==> config.mk <==
export PLATFORM = asap7
export DESIGN_NAME = input_scaler_feeder_flat
export DESIGN_NICKNAME = d
export VERILOG_FILES = /design/src/rtl/input_scaler_feeder_if.sv /design/src/rtl/input_scaler_feeder.sv /design/src/flat_wrapper.sv
export SDC_FILE = /design/constraint.sdc
export NUM_CORES = 1
export LEC_CHECK = 0
export BUFFER_PORTS_ARGS = -buffer_cell BUFx4_ASAP7_75t_R
export CAP_MARGIN = 20
export CORE_MARGIN = 1.2
export CORE_UTILIZATION = 60
export CORNER = BC
export CTS_BUF_LIST = BUFx4_ASAP7_75t_R BUFx8_ASAP7_75t_R
export CTS_CLUSTER_SIZE = 28
export DETAILED_ROUTE_END_ITERATION = 10
export GPL_ROUTABILITY_DRIVEN = 0
export PLACE_DENSITY = 0.8
export SETUP_SLACK_MARGIN = 2.0
export SYNTH_ARGS = -nofsm -noshare
export SYNTH_HDL_FRONTEND = slang
export SYNTH_SLANG_ARGS = --single-unit
export TNS_END_PERCENT = 1
==> constraint.sdc <==
# times in ps, capacitances in fF
create_clock -name CLK -period 395 [get_ports CLK]
set_clock_uncertainty 10 [all_clocks]
set_input_delay 19.75 -clock CLK [delete_from_list [all_inputs] [get_ports CLK]]
set_output_delay 19.75 -clock CLK [all_outputs]
set_load 5 [all_outputs]
==> src/rtl/input_scaler_feeder_if.sv <==
// -----------------------------------------------------------------------------
// input_scaler_feeder_if
// Bundles the loader-side write port and the layer-side stream port of the
// input scaler feeder.
//   master : producer / observer side (drives WR_EN, WR_DATA)
//   slave  : feeder side (drives the status flags and the scalar stream)
// Signals:
//   WR_EN, WR_DATA          push request and scalar from the loader
//   FULL, OVERFLOW          buffer status (OVERFLOW is sticky)
//   INPUT_SCALER            registered scalar to the layer
//   SCALER_VALID            INPUT_SCALER carries a frame element
//   FRAME_LAST              last element of a frame
//   LAYER_RESET             registered reset to the layer
// -----------------------------------------------------------------------------
interface input_scaler_feeder_if #(
   parameter int DATA_W = 34
);
   logic              WR_EN;
   logic [DATA_W-1:0] WR_DATA;
   logic              FULL;
   logic              OVERFLOW;
   logic [DATA_W-1:0] INPUT_SCALER;
   logic              SCALER_VALID;
   logic              FRAME_LAST;
   logic              LAYER_RESET;

   modport master (
      output WR_EN, WR_DATA,
      input  FULL, OVERFLOW, INPUT_SCALER, SCALER_VALID, FRAME_LAST, LAYER_RESET
   );

   modport slave (
      input  WR_EN, WR_DATA,
      output FULL, OVERFLOW, INPUT_SCALER, SCALER_VALID, FRAME_LAST, LAYER_RESET
   );
endinterface

==> src/rtl/input_scaler_feeder.sv <==
// -----------------------------------------------------------------------------
// input_scaler_feeder
// Buffers net-input scalars (unknowns followed by nonlinear terms) and streams
// them one per cycle to the linear layer. A frame of FRAME_LEN elements is
// launched only once the whole frame is buffered, because the layer cannot
// stall. While no frame is streaming, LAYER_RESET is held high so the layer
// realigns its weight pointer and accumulators at every frame start.
// Ports:
//   CLK    rising-edge clock
//   RESET  asynchronous active-high reset (discards buffered data)
//   bus    input_scaler_feeder_if.slave (write port, status, scalar stream)
// Parameter constraints: EXTRA_BITS is 0 or 2; FIFO_DEPTH is a power of two,
// at least 2, and >= NUM_UNKNOWNS + NUM_NONLIN.
// -----------------------------------------------------------------------------
module input_scaler_feeder #(
   parameter int NUM_UNKNOWNS = 2,
   parameter int NUM_NONLIN   = 1,
   parameter int BIT_WIDTH    = 32,
   parameter int EXTRA_BITS   = 2,
   parameter int FIFO_DEPTH   = 8
) (
   input logic                  CLK,
   input logic                  RESET,
   input_scaler_feeder_if.slave bus
);

   localparam int FRAME_LEN = NUM_UNKNOWNS + NUM_NONLIN;
   localparam int DW        = BIT_WIDTH + EXTRA_BITS;
   localparam int AW        = (FIFO_DEPTH > 1) ? $clog2(FIFO_DEPTH) : 1;
   localparam int CW        = $clog2(FIFO_DEPTH) + 1;
   localparam int IW        = (FRAME_LEN > 1) ? $clog2(FRAME_LEN) : 1;

   localparam logic [CW-1:0] FL_CNT    = CW'(FRAME_LEN);
   localparam logic [CW-1:0] DEPTH_CNT = CW'(FIFO_DEPTH);
   localparam logic [IW-1:0] LAST_IDX  = IW'(FRAME_LEN - 1);
   localparam logic [IW-1:0] IDX_ZERO  = IW'(0);
   localparam logic [IW-1:0] IDX_ONE   = IW'(1);
   localparam logic [AW-1:0] PTR_ONE   = AW'(1);
   localparam logic [DW-1:0] DATA_ZERO = DW'(0);

   typedef enum logic [0:0] {
      ST_IDLE   = 1'b0,
      ST_STREAM = 1'b1
   } state_t;

   logic [DW-1:0] r_mem [FIFO_DEPTH];

   state_t        r_state,       w_state_nxt;
   logic [IW-1:0] r_elem_idx,    w_elem_idx_nxt;
   logic [AW-1:0] r_wr_ptr,      w_wr_ptr_nxt;
   logic [AW-1:0] r_rd_ptr,      w_rd_ptr_nxt;
   logic [CW-1:0] r_count,       w_count_nxt;
   logic [DW-1:0] r_scaler,      w_scaler_nxt;
   logic          r_valid,       w_valid_nxt;
   logic          r_last,        w_last_nxt;
   logic          r_full,        w_full_nxt;
   logic          r_overflow,    w_overflow_nxt;
   logic          r_layer_reset, w_layer_reset_nxt;

   logic w_push;
   logic w_drop;
   logic w_pop;
   logic w_frame_ready;

   // Next-state, pop decision, pointer/count and output register inputs
   always_comb begin
      w_push            = bus.WR_EN & ~r_full;
      // A push against a full buffer is dropped even if a pop frees a slot
      w_drop            = bus.WR_EN & r_full;
      // Launch decisions use the pre-edge count only; a same-cycle push
      // never completes a frame early.
      w_frame_ready     = (r_count >= FL_CNT);
      w_pop             = 1'b0;
      w_state_nxt       = r_state;
      w_elem_idx_nxt    = r_elem_idx;

      case (r_state)
         ST_IDLE: begin
            if (w_frame_ready) begin
               w_pop          = 1'b1;
               w_state_nxt    = ST_STREAM;
               w_elem_idx_nxt = IDX_ZERO;
            end else begin
               w_state_nxt    = ST_IDLE;
            end
         end
         ST_STREAM: begin
            // Mid-frame elements are guaranteed buffered: the frame was
            // launched with all of them present.
            if (r_elem_idx != LAST_IDX) begin
               w_pop          = 1'b1;
               w_elem_idx_nxt = r_elem_idx + IDX_ONE;
            end else if (w_frame_ready) begin
               w_pop          = 1'b1;
               w_elem_idx_nxt = IDX_ZERO;
            end else begin
               w_state_nxt    = ST_IDLE;
               w_elem_idx_nxt = IDX_ZERO;
            end
         end
         default: begin
            w_state_nxt    = ST_IDLE;
            w_elem_idx_nxt = IDX_ZERO;
         end
      endcase

      w_wr_ptr_nxt   = w_push ? (r_wr_ptr + PTR_ONE) : r_wr_ptr;
      w_rd_ptr_nxt   = w_pop  ? (r_rd_ptr + PTR_ONE) : r_rd_ptr;
      w_count_nxt    = r_count + {{(CW-1){1'b0}}, w_push} - {{(CW-1){1'b0}}, w_pop};
      w_full_nxt     = (w_count_nxt == DEPTH_CNT);
      w_overflow_nxt = r_overflow | w_drop;

      if (w_pop) begin
         w_scaler_nxt      = r_mem[r_rd_ptr];
         w_valid_nxt       = 1'b1;
         w_last_nxt        = (w_elem_idx_nxt == LAST_IDX);
         w_layer_reset_nxt = 1'b0;
      end else begin
         w_scaler_nxt      = DATA_ZERO;
         w_valid_nxt       = 1'b0;
         w_last_nxt        = 1'b0;
         w_layer_reset_nxt = 1'b1;
      end
   end

   // State, pointer, count and output registers
   always_ff @(posedge CLK or posedge RESET) begin
      if (RESET) begin
         r_state       <= ST_IDLE;
         r_elem_idx    <= IDX_ZERO;
         r_wr_ptr      <= {AW{1'b0}};
         r_rd_ptr      <= {AW{1'b0}};
         r_count       <= {CW{1'b0}};
         r_scaler      <= DATA_ZERO;
         r_valid       <= 1'b0;
         r_last        <= 1'b0;
         r_full        <= 1'b0;
         r_overflow    <= 1'b0;
         r_layer_reset <= 1'b1;
      end else begin
         r_state       <= w_state_nxt;
         r_elem_idx    <= w_elem_idx_nxt;
         r_wr_ptr      <= w_wr_ptr_nxt;
         r_rd_ptr      <= w_rd_ptr_nxt;
         r_count       <= w_count_nxt;
         r_scaler      <= w_scaler_nxt;
         r_valid       <= w_valid_nxt;
         r_last        <= w_last_nxt;
         r_full        <= w_full_nxt;
         r_overflow    <= w_overflow_nxt;
         r_layer_reset <= w_layer_reset_nxt;
      end
   end

   // Buffer storage; contents are invalidated by the pointers, not cleared
   always_ff @(posedge CLK) begin
      if (w_push) begin
         r_mem[r_wr_ptr] <= bus.WR_DATA;
      end
   end

   assign bus.INPUT_SCALER = r_scaler;
   assign bus.SCALER_VALID = r_valid;
   assign bus.FRAME_LAST   = r_last;
   assign bus.FULL         = r_full;
   assign bus.OVERFLOW     = r_overflow;
   assign bus.LAYER_RESET  = r_layer_reset;

endmodule

==> src/flat_wrapper.sv <==
// flat-port wrapper written by rule: the top's interface ports become plain ports
module input_scaler_feeder_flat 
#(
   parameter int NUM_UNKNOWNS = 2,
   parameter int NUM_NONLIN   = 1,
   parameter int BIT_WIDTH    = 32,
   parameter int EXTRA_BITS   = 2,
   parameter int FIFO_DEPTH   = 8
)
  (CLK, RESET, bus_WR_EN, bus_WR_DATA, bus_FULL, bus_OVERFLOW, bus_INPUT_SCALER, bus_SCALER_VALID, bus_FRAME_LAST, bus_LAYER_RESET);
  input_scaler_feeder_if #(.DATA_W((34))) bus_i ();
  input logic CLK;
  input logic RESET;
  input wire logic [$bits(bus_i.WR_EN)-1:0] bus_WR_EN;
  input wire logic [$bits(bus_i.WR_DATA)-1:0] bus_WR_DATA;
  output wire logic [$bits(bus_i.FULL)-1:0] bus_FULL;
  output wire logic [$bits(bus_i.OVERFLOW)-1:0] bus_OVERFLOW;
  output wire logic [$bits(bus_i.INPUT_SCALER)-1:0] bus_INPUT_SCALER;
  output wire logic [$bits(bus_i.SCALER_VALID)-1:0] bus_SCALER_VALID;
  output wire logic [$bits(bus_i.FRAME_LAST)-1:0] bus_FRAME_LAST;
  output wire logic [$bits(bus_i.LAYER_RESET)-1:0] bus_LAYER_RESET;
  assign bus_i.WR_EN = bus_WR_EN;
  assign bus_i.WR_DATA = bus_WR_DATA;
  assign bus_FULL = bus_i.FULL;
  assign bus_OVERFLOW = bus_i.OVERFLOW;
  assign bus_INPUT_SCALER = bus_i.INPUT_SCALER;
  assign bus_SCALER_VALID = bus_i.SCALER_VALID;
  assign bus_FRAME_LAST = bus_i.FRAME_LAST;
  assign bus_LAYER_RESET = bus_i.LAYER_RESET;
  input_scaler_feeder #(.NUM_UNKNOWNS(NUM_UNKNOWNS), .NUM_NONLIN(NUM_NONLIN), .BIT_WIDTH(BIT_WIDTH), .EXTRA_BITS(EXTRA_BITS), .FIFO_DEPTH(FIFO_DEPTH)) u_core (.CLK(CLK), .RESET(RESET), .bus(bus_i));
endmodule
==> flow_summary.json, run 1 <==
{
  "hp-class": "input pin to async pin",
  "synthCells": 1595,
  "die_y_um": 21.1,
  "power_density_mw_per_mm2": 30600,
  "nets": 1853,
  "dieWidth_um": 21.1,
  "violations": "negative hold slack",
  "drtAntennaViolNets": 0,
  "place_area_um2": 215,
  "antenna_cells": 0,
  "cts.htree.levels": 2,
  "core_area_um2": 343,
  "drv_cap": 0,
  "netlist_area_um2": 211,
  "fin_area_um2": 236,
  "area_growth_pct": 11.9,
  "crit_path_start_kind": "flip-flop",
  "floorplan.initialDensity_pct": 61.4,
  "outcome": "finished, violations left",
  "crit_path_top_delay_cell": "DFFASRHQNx1",
  "final_cell_mix": "DFFHQNx1 (272), NOR2x1 (241), AO21x1 (192), INVx1 (184), NAND2x1 (173)",
  "rsz0062_at_grt": "false",
  "vias": 13700,
  "final_common_cell": "DFFHQNx1",
  "worstMarginPinSlew_ps": 155,
  "numCtsBuffers": 38,
  "grt_use_total_pct": 9.93,
  "wl_per_cell_um": 1.88,
  "place_hpwl_um": 2110,
  "drt_wl_total_um": 3720,
  "critPathCaptureType": "flip-flop",
  "grt_overflow_total": 0,
  "critical_path_class": "flip-flop to flip-flop",
  "worstPathRequired_ps": 444,
  "remaining_drc_errors": 0,
  "finalMaxSlewViolations": 0,
  "yosysSeqAreaShare_pct": 46.8,
  "hold_viol_final": 2,
  "port_buffers": 75,
  "vias_per_cell": 6.93,
  "path_clk_slew_ps": 12,
  "cts_tree": "built",
  "num_rows": 68,
  "insertion_delay_ps": 71,
  "ys_seq_elements": 323,
  "ys_types": 32,
  "finalCritPeriodShare_pct": 70.9,
  "cp_slowest_stage_delay_ps": 55,
  "ir_worst_vdd_v": 0.00993,
  "first_global_vias": 12600,
  "tns_ps": 0,
  "clock_sinks": 323,
  "cts-root-buf": "BUFx4",
  "drive_above_1_share_pct": 30.9,
  "fill_cells": 1747,
  "power.leakage_nw": 139,
  "cts.path.max_buffers": 3,
  "dr.pass1.iters": 4,
  "avgSynthCellArea_um2": 0.132,
  "dieArea_um2": 447,
  "cts_resized": 0,
  "finalSetupViolations": 0,
  "first_iter_violations": 284,
  "hold_slack_ps": -2.05,
  "fmax_mhz": 3570,
  "io-pin-count": 76,
  "grt_pass1_wl_um": 6030,
  "grt_max_degree": 109,
  "yosys_warnings": 1,
  "path_cells": "OA211x2 -> NAND2x1 -> BUFx3 -> NAND2x1 -> FAx1 -> XNOR2x2 -> XNOR2x2 -> NOR2x1 -> AND4x1",
  "period_needed_ps": 280,
  "crit_arrival_ps": 329,
  "cp_max_fo": 18,
  "slew_headroom_pct": 51.5
}
-- cell families (layout without fill, tap and decap cells) --
kind of cell | count (synthesis) | after routing | share of synthesized area [%]
buffers and inverters | 304 | 503 | 9.92
adder cells (fa/ha/maj) | 1 | 1 | 0.0969
AO/OA/AOI/OAI | 419 | 419 | 19.9
other | 1 | 51 | 0.0208
AND/OR/NAND/NOR | 538 | 538 | 22.5
XOR/XNOR | 9 | 9 | 0.685
flip-flops | 323 | 323 | 46.8
-- final cells by class --
type                    count  area (um2)  area share [%]
clock buffers              66        10.0            4.25
multi-input cells         967        91.2            38.7
repair buffers            248        21.4            9.06
inverters                 186        8.18            3.47
tie cells                  51        2.23           0.946
clock inverters             3       0.175          0.0742
flip-flops and latches    323        98.6            41.8
well taps                 136        3.97            1.68
-- final timing paths --
kind | startpoint | end | slack, ps | depth (start not counted)
max | u_core.r_count[1]$_DFF_PP0_ | u_core.bus.FULL$_DFF_PP0_ | 115 | 9
min | RESET | u_core.bus.INPUT_SCALER[22]$_DFF_PP0_ | -2 | 6
max reg2reg | u_core.r_count[1]$_DFF_PP0_ | u_core.bus.FULL$_DFF_PP0_ | 115 | 9
min reg2reg | u_core.r_mem[6][16]$_DFFE_PP_ | u_core.r_mem[6][16]$_DFFE_PP_ | 36 | 2
max in group asynchronous | RESET | u_core.bus.LAYER_RESET$_DFF_PP1_ | 321 | 6
min in group CLK | bus_WR_DATA[29] | u_core.r_mem[3][29]$_DFFE_PP_ | 2 | 5
-- timing repair --
item	in CTS	in global routing
hold buffers	144	6
setup buffers	0	0
endpoints found under the hold margin	330	11
-- stage by stage --
step | total power [W] | cells | setup slack, ps | utilization, %
2_1_floorplan | 0.00579 | 1645 | 119 | -
3_3_place_gp | 0.00602 | 1761 | 121 | 62.6
3_5_place_dp | 0.00606 | 1761 | 117 | 62.6
4_1_cts | 0.00722 | 1974 | 116 | 68.6
5_1_grt | 0.00746 | 1980 | 104 | 68.7
6_report | 0.00722 | 1980 | 115 | 68.7
-- state kept, by name (all words and copies together) (netlist names) --
name / cells
u_core.bus.OVERFLOW: 1
u_core.r_elem_idx: 2
u_core.bus.FRAME_LAST: 1
u_core.bus.FULL: 1
u_core.r_state: 1
u_core.r_wr_ptr: 3
u_core.bus.LAYER_RESET: 1
u_core.r_count: 4
u_core.bus.INPUT_SCALER: 34
u_core.r_mem: 272
u_core.r_rd_ptr: 3
-- layer usage --
layer	vias to the layer above	global-route usage [%]	part of all wire, %	wire [um]
M1	5574	-	-	-
M2	7388	22.8	38	1410
M3	651	21.3	51	1880
M4	105	1.89	8.8	328
M5	0	2.09	2.6	98
M6	0	0	0	0
M7	-	0	0	0
-- synth_stat cells, drive strengths merged --
library cell    n  area share [%]
DFFHQN        272              38
AO21          243              10
NOR2          243              10
INV           186             3.9
NAND2         174             7.3
OA211         137             7.6
BUF           118             6.0
OR3            69             2.9
DFFASRHQN      51             9.2
AND3           40             1.7
OA21           38             1.8
XNOR2           9            0.68
AND4            5            0.24
AND2            3            0.18
OR2             2           0.083
AOI21           1           0.055
FA              1           0.097
OR4             1           0.048
OR5             1           0.055
TIEHI           1           0.021
-- worst max-delay path: cells and delay by family (launching register included) --
family                   cells  cell delay (ps)
AO/OA/AOI/OAI                1               35
XOR/XNOR                     2               54
adder cells (fa/ha/maj)      1               21
buffers and inverters        1               30
flip-flops                   1               55
AND/OR/NAND/NOR              4               61
-- report_power, final --
part,switching [W],internal (W),total [W]
logic,0.00143,0.00182,0.00326
registers,0.000486,0.00241,0.00290
clock network,0.000431,0.000637,0.00107
total,0.00235,0.00487,0.00722
No activity file was read; power rests on OpenSTA's default activity.
==> inputs of run 2 (changes only) <==
ABC_AREA = 1   (was not set)
clock period = 265 ps   (was 395 ps; I/O delays follow)
==> run 2 against run 1 <==
Net effect: the flow finishes with violations (negative setup slack); via count rose by 1.8%; worst setup slack got worse by 140 ps; register-to-register slack got worse by 140 ps; non-clock buffer count rose by 40; first-iteration DRC count rose by 3.5%; critical endpoint is now u_core.bus.INPUT_SCALER[32]$_DFF_PP0_; largest power group unchanged.
==> flow_summary.json, run 2 <==
{
  "outcome": "finished, violations left",
  "violations": "negative setup slack",
  "hold_viol_final": 0,
  "worstPathRequired_ps": 310,
  "ys_types": 26,
  "num_rows": 67,
  "grt_max_degree": 137,
  "top_register": "u_core.r_mem",
  "crit_path_start_kind": "flip-flop",
  "fin_area_um2": 237,
  "vias": 14000,
  "setup_slack_ps": -24.7,
  "clock_sinks": 323,
  "final_common_cell": "NAND2x1",
  "switching_share_pct": 33.4,
  "wl_per_cell_um": 2.00,
  "power.leakage_nw": 140,
  "floorplan.initialDensity_pct": 61.4,
  "grt_overflow_total": 0,
  "synth_top_area_cell": "DFFHQNx1",
  "rr_worst_depth": 6,
  "cts.htree.levels": 2,
  "yosys_warnings": 1,
  "fin_total_pwr_w": 0.0105,
  "final_cell_mix": "NAND2x1 (309), AO21x1 (276), OA21x2 (272), DFFHQNx1 (272), BUFx2 (178)",
  "drt_wl_total_um": 3830,
  "area_growth_pct": 15.8,
  "ys_seq_elements": 323,
  "cp_max_fo": 136,
  "synthCells": 1491,
  "wl_m2_um": 1470,
  "dr_wl_m3_um": 1920,
  "antenna_cells": 0,
  "cts-root-buf": "BUFx4",
  "avgSynthCellArea_um2": 0.137,
  "cts_tree": "built",
  "drv_cap": 0,
  "synth_comb_area_leader": "compound AO/OA/AOI/OAI gates",
  "ir_worst_vdd_v": 0.0150,
  "cts_resized": 0,
  "core_area_um2": 333,
  "drive_above_1_share_pct": 36.8,
  "synth_fa_ha_area_share_pct": 0.0998,
  "finalSetupViolations": 14,
  "comb_power_share_pct": 47.0,
  "synth-async-reset-ratio_pct": 15.8,
  "insertion_delay_ps": 71,
  "synth-simple-area-share_pct": 17.7,
  "hold_buffers": 178,
  "post-cts-setup-buffer-count": 0,
  "critical_path_class": "flip-flop to flip-flop",
  "io-pin-count": 76,
  "r2r_slack_ps": -25,
  "fill_cells": 1621,
  "cts.path.max_buffers": 3,
  "p_seq_share_pct": 38.0,
  "rsz0062_at_grt": "false",
  "synth_area_leaders": "DFFHQNx1 (39%), OA21x2 (14%), NAND2x1 (13%)",
  "hp-class": "input pin to async pin",
  "die_y_um": 20.9,
  "synth_flop_cell": "DFFHQNx1",
  "synthXorXnorAreaFrac_pct": 0.627,
  "synth_top_cell_area_share_pct": 38.8,
  "synth_most_common_cell": "NAND2x1",
  "tns_ps": -236,
  "remaining_drc_errors": 0,
  "port_buffers": 75,
  "first_global_vias": 12800,
  "finalMaxSlewViolations": 0,
  "crit_arrival_ps": 335,
  "dr.pass1.iters": 4,
  "first_iter_violations": 294,
  "internal_power_w": 0.00699,
  "worstMarginPinSlew_ps": 281,
  "power_density_mw_per_mm2": 44300,
  "drtAntennaViolNets": 0,
  "path_clk_slew_ps": 12,
  "largest_reg_flops": 272,
  "critPathCaptureType": "flip-flop",
  "clkPwrFrac_pct": 15.0,
  "nets": 1795,
  "period_needed_ps": 290,
  "dr_wl_m4_um": 352,
  "place_area_um2": 214,
  "p_sw_w": 0.00351,
  "synth_compound_area_share_pct": 27.5,
  "grt_use_total_pct": 10.6,
  "ys_top_cells_by_count": "NAND2x1 (313), AO21x1 (276), DFFHQNx1 (272), OA21x2 (272), BUFx2 (76)",
  "yosysSeqAreaShare_pct": 48.2,
  "fmax_mhz": 3450,
  "grt_pass1_wl_um": 6230,
  "timing.rr.end": "u_core.bus.INPUT_SCALER[32]$_DFF_PP0_",
  "finalCritPeriodShare_pct": 109,
  "r2r-start": "u_core.r_rd_ptr[0]$_DFFE_PP0P_",
  "dieWidth_um": 20.9,
  "place_hpwl_um": 2150,
  "dieArea_um2": 435,
  "slew_headroom_pct": 12.3,
  "netlist_area_um2": 205,
  "numCtsBuffers": 38,
  "vias_per_cell": 7.28
}
==> run 2: changes by cell type after synthesis, sizes merged, moves of 5 or more <==
cell   previous run  this run
NAND2           174       319
NOR2            243        45
AO21            243       276
XOR2              0         7
XNOR2             9         1
BUF             118       112
OAI21             0        36
OA21             38       272
OR3              69         0
OA211           137         0
AND4              5         0
INV             186        53
==> run 2: kinds of logic after synthesis <==
family / Yosys count
AO/OA/AOI/OAI: 586
AND/OR/NAND/NOR: 407
adder cells (fa/ha/maj): 1
buffers and inverters: 165
XOR/XNOR: 8
flip-flops: 323
other: 1
==> run 2: metrics by stage <==
step / setup slack [ps] / util, % / hold WS (ps) / std cells
2_1_floorplan: 32.3 / - / 5.59 / 1541
3_3_place_gp: 32.5 / 64.2 / 26.2 / 1673
3_5_place_dp: 28.3 / 64.2 / 26.3 / 1673
4_1_cts: 26.5 / 71.1 / 0.447 / 1919
5_1_grt: 17.7 / 71.1 / 0.794 / 1919
6_report: -24.7 / 71.1 / 1.01 / 1919
==> run 2: metal layers <==
layer	part of all wire (%)	global-route usage (%)	up-vias
M4	9.2	1.93	108
M1	-	-	5438
M7	0	0	-
M6	0	0	0
M5	2.2	1.93	0
M3	50	22.2	749
M2	38	25.4	7667
==> run 2: cell type report <==
cell class,instances,area [um2],share of cell area [%]
clock inverters,6,0.408,0.172
clock buffers,62,9.61,4.06
inverters,53,2.45,1.03
flip-flops and latches,323,98.6,41.6
repair buffers,288,25.3,10.7
well taps,134,3.91,1.65
tie cells,51,2.23,0.942
multi-input cells,1002,94.3,39.8
==> run 2: worst max path at each step <==
stage,start,endpoint,slack (ps),depth (start not counted)
4_1_cts,u_core.r_count[2]$_DFF_PP0_,u_core.bus.FULL$_DFF_PP0_,26,10
6_report,u_core.r_rd_ptr[0]$_DFFE_PP0P_,u_core.bus.INPUT_SCALER[32]$_DFF_PP0_,-25,6
2_1_floorplan,u_core.r_count[1]$_DFF_PP0_,u_core.bus.FULL$_DFF_PP0_,32,10
3_3_place_gp,u_core.r_count[2]$_DFF_PP0_,u_core.bus.FULL$_DFF_PP0_,33,10
5_1_grt,u_core.r_count[2]$_DFF_PP0_,u_core.bus.FULL$_DFF_PP0_,18,10
3_5_place_dp,u_core.r_count[2]$_DFF_PP0_,u_core.bus.FULL$_DFF_PP0_,28,10
==> run 2: power groups by stage <==
stage / logic (W) / registers, W / clock network (W)
floorplan: 0.00426 / 0.00399 / 0
global placement: 0.00471 / 0.00404 / 0
detailed placement: 0.00474 / 0.00404 / 0
CTS: 0.00492 / 0.00399 / 0.00158
global route: 0.00514 / 0.00404 / 0.00164
finish: 0.00493 / 0.00399 / 0.00158
==> run 2: worst max-delay path: stages, from the launching register on <==
cell and delay, ps:
DFFASRHQNx1 55, BUFx24 34, AO21x1 42, AO21x1 18, NAND2x1 12, OAI21x1 9
NOR2x1 9
==> inputs of run 3 (changes only) <==
ABC_AREA = 0   (was 1)
==> run 3 against run 2 <==
Net effect: the flow now finishes without violations; routed wire length increased by 0.39%; non-clock buffer count increased by 7; maximum frequency increased by 15%; count of clock-buffer cells in the layout decreased by 7; highest routed layer unchanged.
==> flow_summary.json, run 3 (synthesized netlist as in run 1, its figures left out) <==
{
  "outcome": "complete, no violations",
  "finalCritPeriodShare_pct": 95.4,
  "worstPathRequired_ps": 312,
  "drtAntennaViolNets": 0,
  "cts_tree": "built",
  "clock_sinks": 323,
  "finalMaxSlewViolations": 0,
  "area_growth_pct": 13.6,
  "io-pin-count": 76,
  "place_area_um2": 216,
  "floorplan.initialDensity_pct": 61.4,
  "rsz0062_at_grt": "false",
  "slew_headroom_pct": 62.9,
  "fin_area_um2": 239,
  "r2r-start": "u_core.r_count[3]$_DFF_PP0_",
  "critPathCaptureType": "flip-flop",
  "nets": 1900,
  "cts-root-buf": "BUFx4",
  "core_area_um2": 343,
  "grt_use_total_pct": 10.2,
  "layout.cells.non_filler": 2028,
  "final_cell_mix": "DFFHQNx1 (272), NOR2x1 (241), AO21x1 (192), INVx1 (184), BUFx2 (180)",
  "ir_worst_vdd_v": 0.0128,
  "cts.path.max_buffers": 3,
  "r2r_slack_ps": 12,
  "place_hpwl_um": 2250,
  "drv_cap": 0,
  "critical_path_class": "flip-flop to flip-flop",
  "power.leakage_nw": 141,
  "remaining_drc_errors": 0,
  "fmax_mhz": 3960,
  "numCtsBuffers": 38,
  "num_rows": 68,
  "antenna_cells": 0,
  "insertion_delay_ps": 72,
  "wl_per_cell_um": 1.90,
  "hold_end": "u_core.r_mem[1][0]$_DFFE_PP_",
  "dr.pass1.iters": 4,
  "drt_wl_total_um": 3850,
  "crit_path_top_delay_cell": "DFFASRHQNx1",
  "worstMarginPinSlew_ps": 119,
  "dieWidth_um": 21.1,
  "cp_slowest_stage_delay_ps": 42,
  "first_global_vias": 13000,
  "hold_depth": 6,
  "drive_above_1_share_pct": 32.7,
  "fill_cells": 1729,
  "grt_max_degree": 74,
  "crit_path_start_kind": "flip-flop",
  "period_needed_ps": 253,
  "grt_pass1_wl_um": 6190,
  "top_register": "u_core.r_mem",
  "hold_slack_ps": 6.74,
  "port_buffers": 75,
  "cts.htree.levels": 2,
  "final_common_cell": "DFFHQNx1",
  "cp_max_fo": 6,
  "hp-class": "input pin to flip-flop",
  "path_clk_slew_ps": 12,
  "crit_arrival_ps": 300,
  "power_density_mw_per_mm2": 44900,
  "timing.rr.end": "u_core.bus.FULL$_DFF_PP0_",
  "vias": 14000,
  "path_common_cell": "XNOR2x2",
  "grt_overflow_total": 0,
  "dieArea_um2": 447,
  "first_iter_violations": 370,
  "dp.cells": 1778,
  "rr_worst_depth": 9,
  "hold_viol_final": 0,
  "die_y_um": 21.1,
  "largest_reg_flops": 272,
  "path_cells": "OA211x2 -> NAND2x2 -> INVx1 -> AO21x1 -> FAx1 -> XNOR2x2 -> XNOR2x2 -> NOR2x1 -> AND4x1",
  "finalSetupViolations": 0,
  "vias_per_cell": 6.91,
  "worstHoldStart": "bus_WR_DATA[0]"
}
run 3: power by group:
group	leakage, nW	total, W	switching [W]	internal (W)
Sequential	47.6	0.00430	0.000702	0.00360
Combinational	85.7	0.00492	0.00219	0.00273
Clock	8.06	0.00153	0.000672	0.000856
run 3: repair_timing:
| item | 4_1_cts | 5_1_grt |
|---|---|---|
| gates resized for setup | 0 | 0 |
| setup buffers | 0 | 0 |
| hold endpoints to repair | 330 | 0 |
| hold buffers | 180 | 0 |
run 3: how the worst max path moves through the flow:
| stage | from | endpoint | slack (ps) | cells past startpoint |
|---|---|---|---|---|
| floorplan | u_core.r_count[0]$_DFF_PP0_ | u_core.bus.FULL$_DFF_PP0_ | -0.5 | 10 |
| global placement | u_core.r_count[3]$_DFF_PP0_ | u_core.bus.FULL$_DFF_PP0_ | 19 | 9 |
| detailed placement | u_core.r_count[3]$_DFF_PP0_ | u_core.bus.FULL$_DFF_PP0_ | 16 | 9 |
| CTS | u_core.r_count[3]$_DFF_PP0_ | u_core.bus.FULL$_DFF_PP0_ | 13 | 9 |
| global route | u_core.r_count[3]$_DFF_PP0_ | u_core.bus.FULL$_DFF_PP0_ | 5 | 9 |
| finish | u_core.r_count[3]$_DFF_PP0_ | u_core.bus.FULL$_DFF_PP0_ | 12 | 9 |
run 3: layer usage:
layer | global-route usage [%] | vias to the layer above | routed length [um]
M1 | - | 5669 | -
M2 | 23.1 | 7569 | 1430
M3 | 22.5 | 677 | 1990
M4 | 1.72 | 107 | 337
M5 | 2.00 | 0 | 95
M6 | 0 | 0 | 0
M7 | 0 | - | 0
run 3: layout make-up:
cell class	count	area [um2]	share of cell area (%)
Sequential cell	323	98.6	41.2
Multi-Input combinational cell	967	91.3	38.1
Timing Repair Buffer	295	25.3	10.6
Clock buffer	55	8.75	3.65
Inverter	186	8.18	3.42
Tap cell	136	3.97	1.66
Tie cell	51	2.23	0.932
Clock inverter	15	0.977	0.408
run 3: through the flow:
stage	worst slack, ps	TNS, ps	power, W	util, %
2_1_floorplan	-0.499	-0.499	0.00863	-
3_3_place_gp	18.9	0	0.00902	63.1
3_5_place_dp	15.8	0	0.00908	63.1
4_1_cts	12.6	0	0.0108	69.8
5_1_grt	5.10	0	0.0111	69.8
6_report	12.2	0	0.0107	69.8
run 3: worst max-delay path, delay by kind of cell (launching register included):
| kind | cells | cell delay [ps] |
|---|---|---|
| AO/OA/AOI/OAI | 2 | 58 |
| XOR/XNOR | 2 | 51 |
| adder cells (fa/ha/maj) | 1 | 18 |
| buffers and inverters | 1 | 14 |
| flip-flops | 1 | 42 |
| AND/OR/NAND/NOR | 3 | 45 |
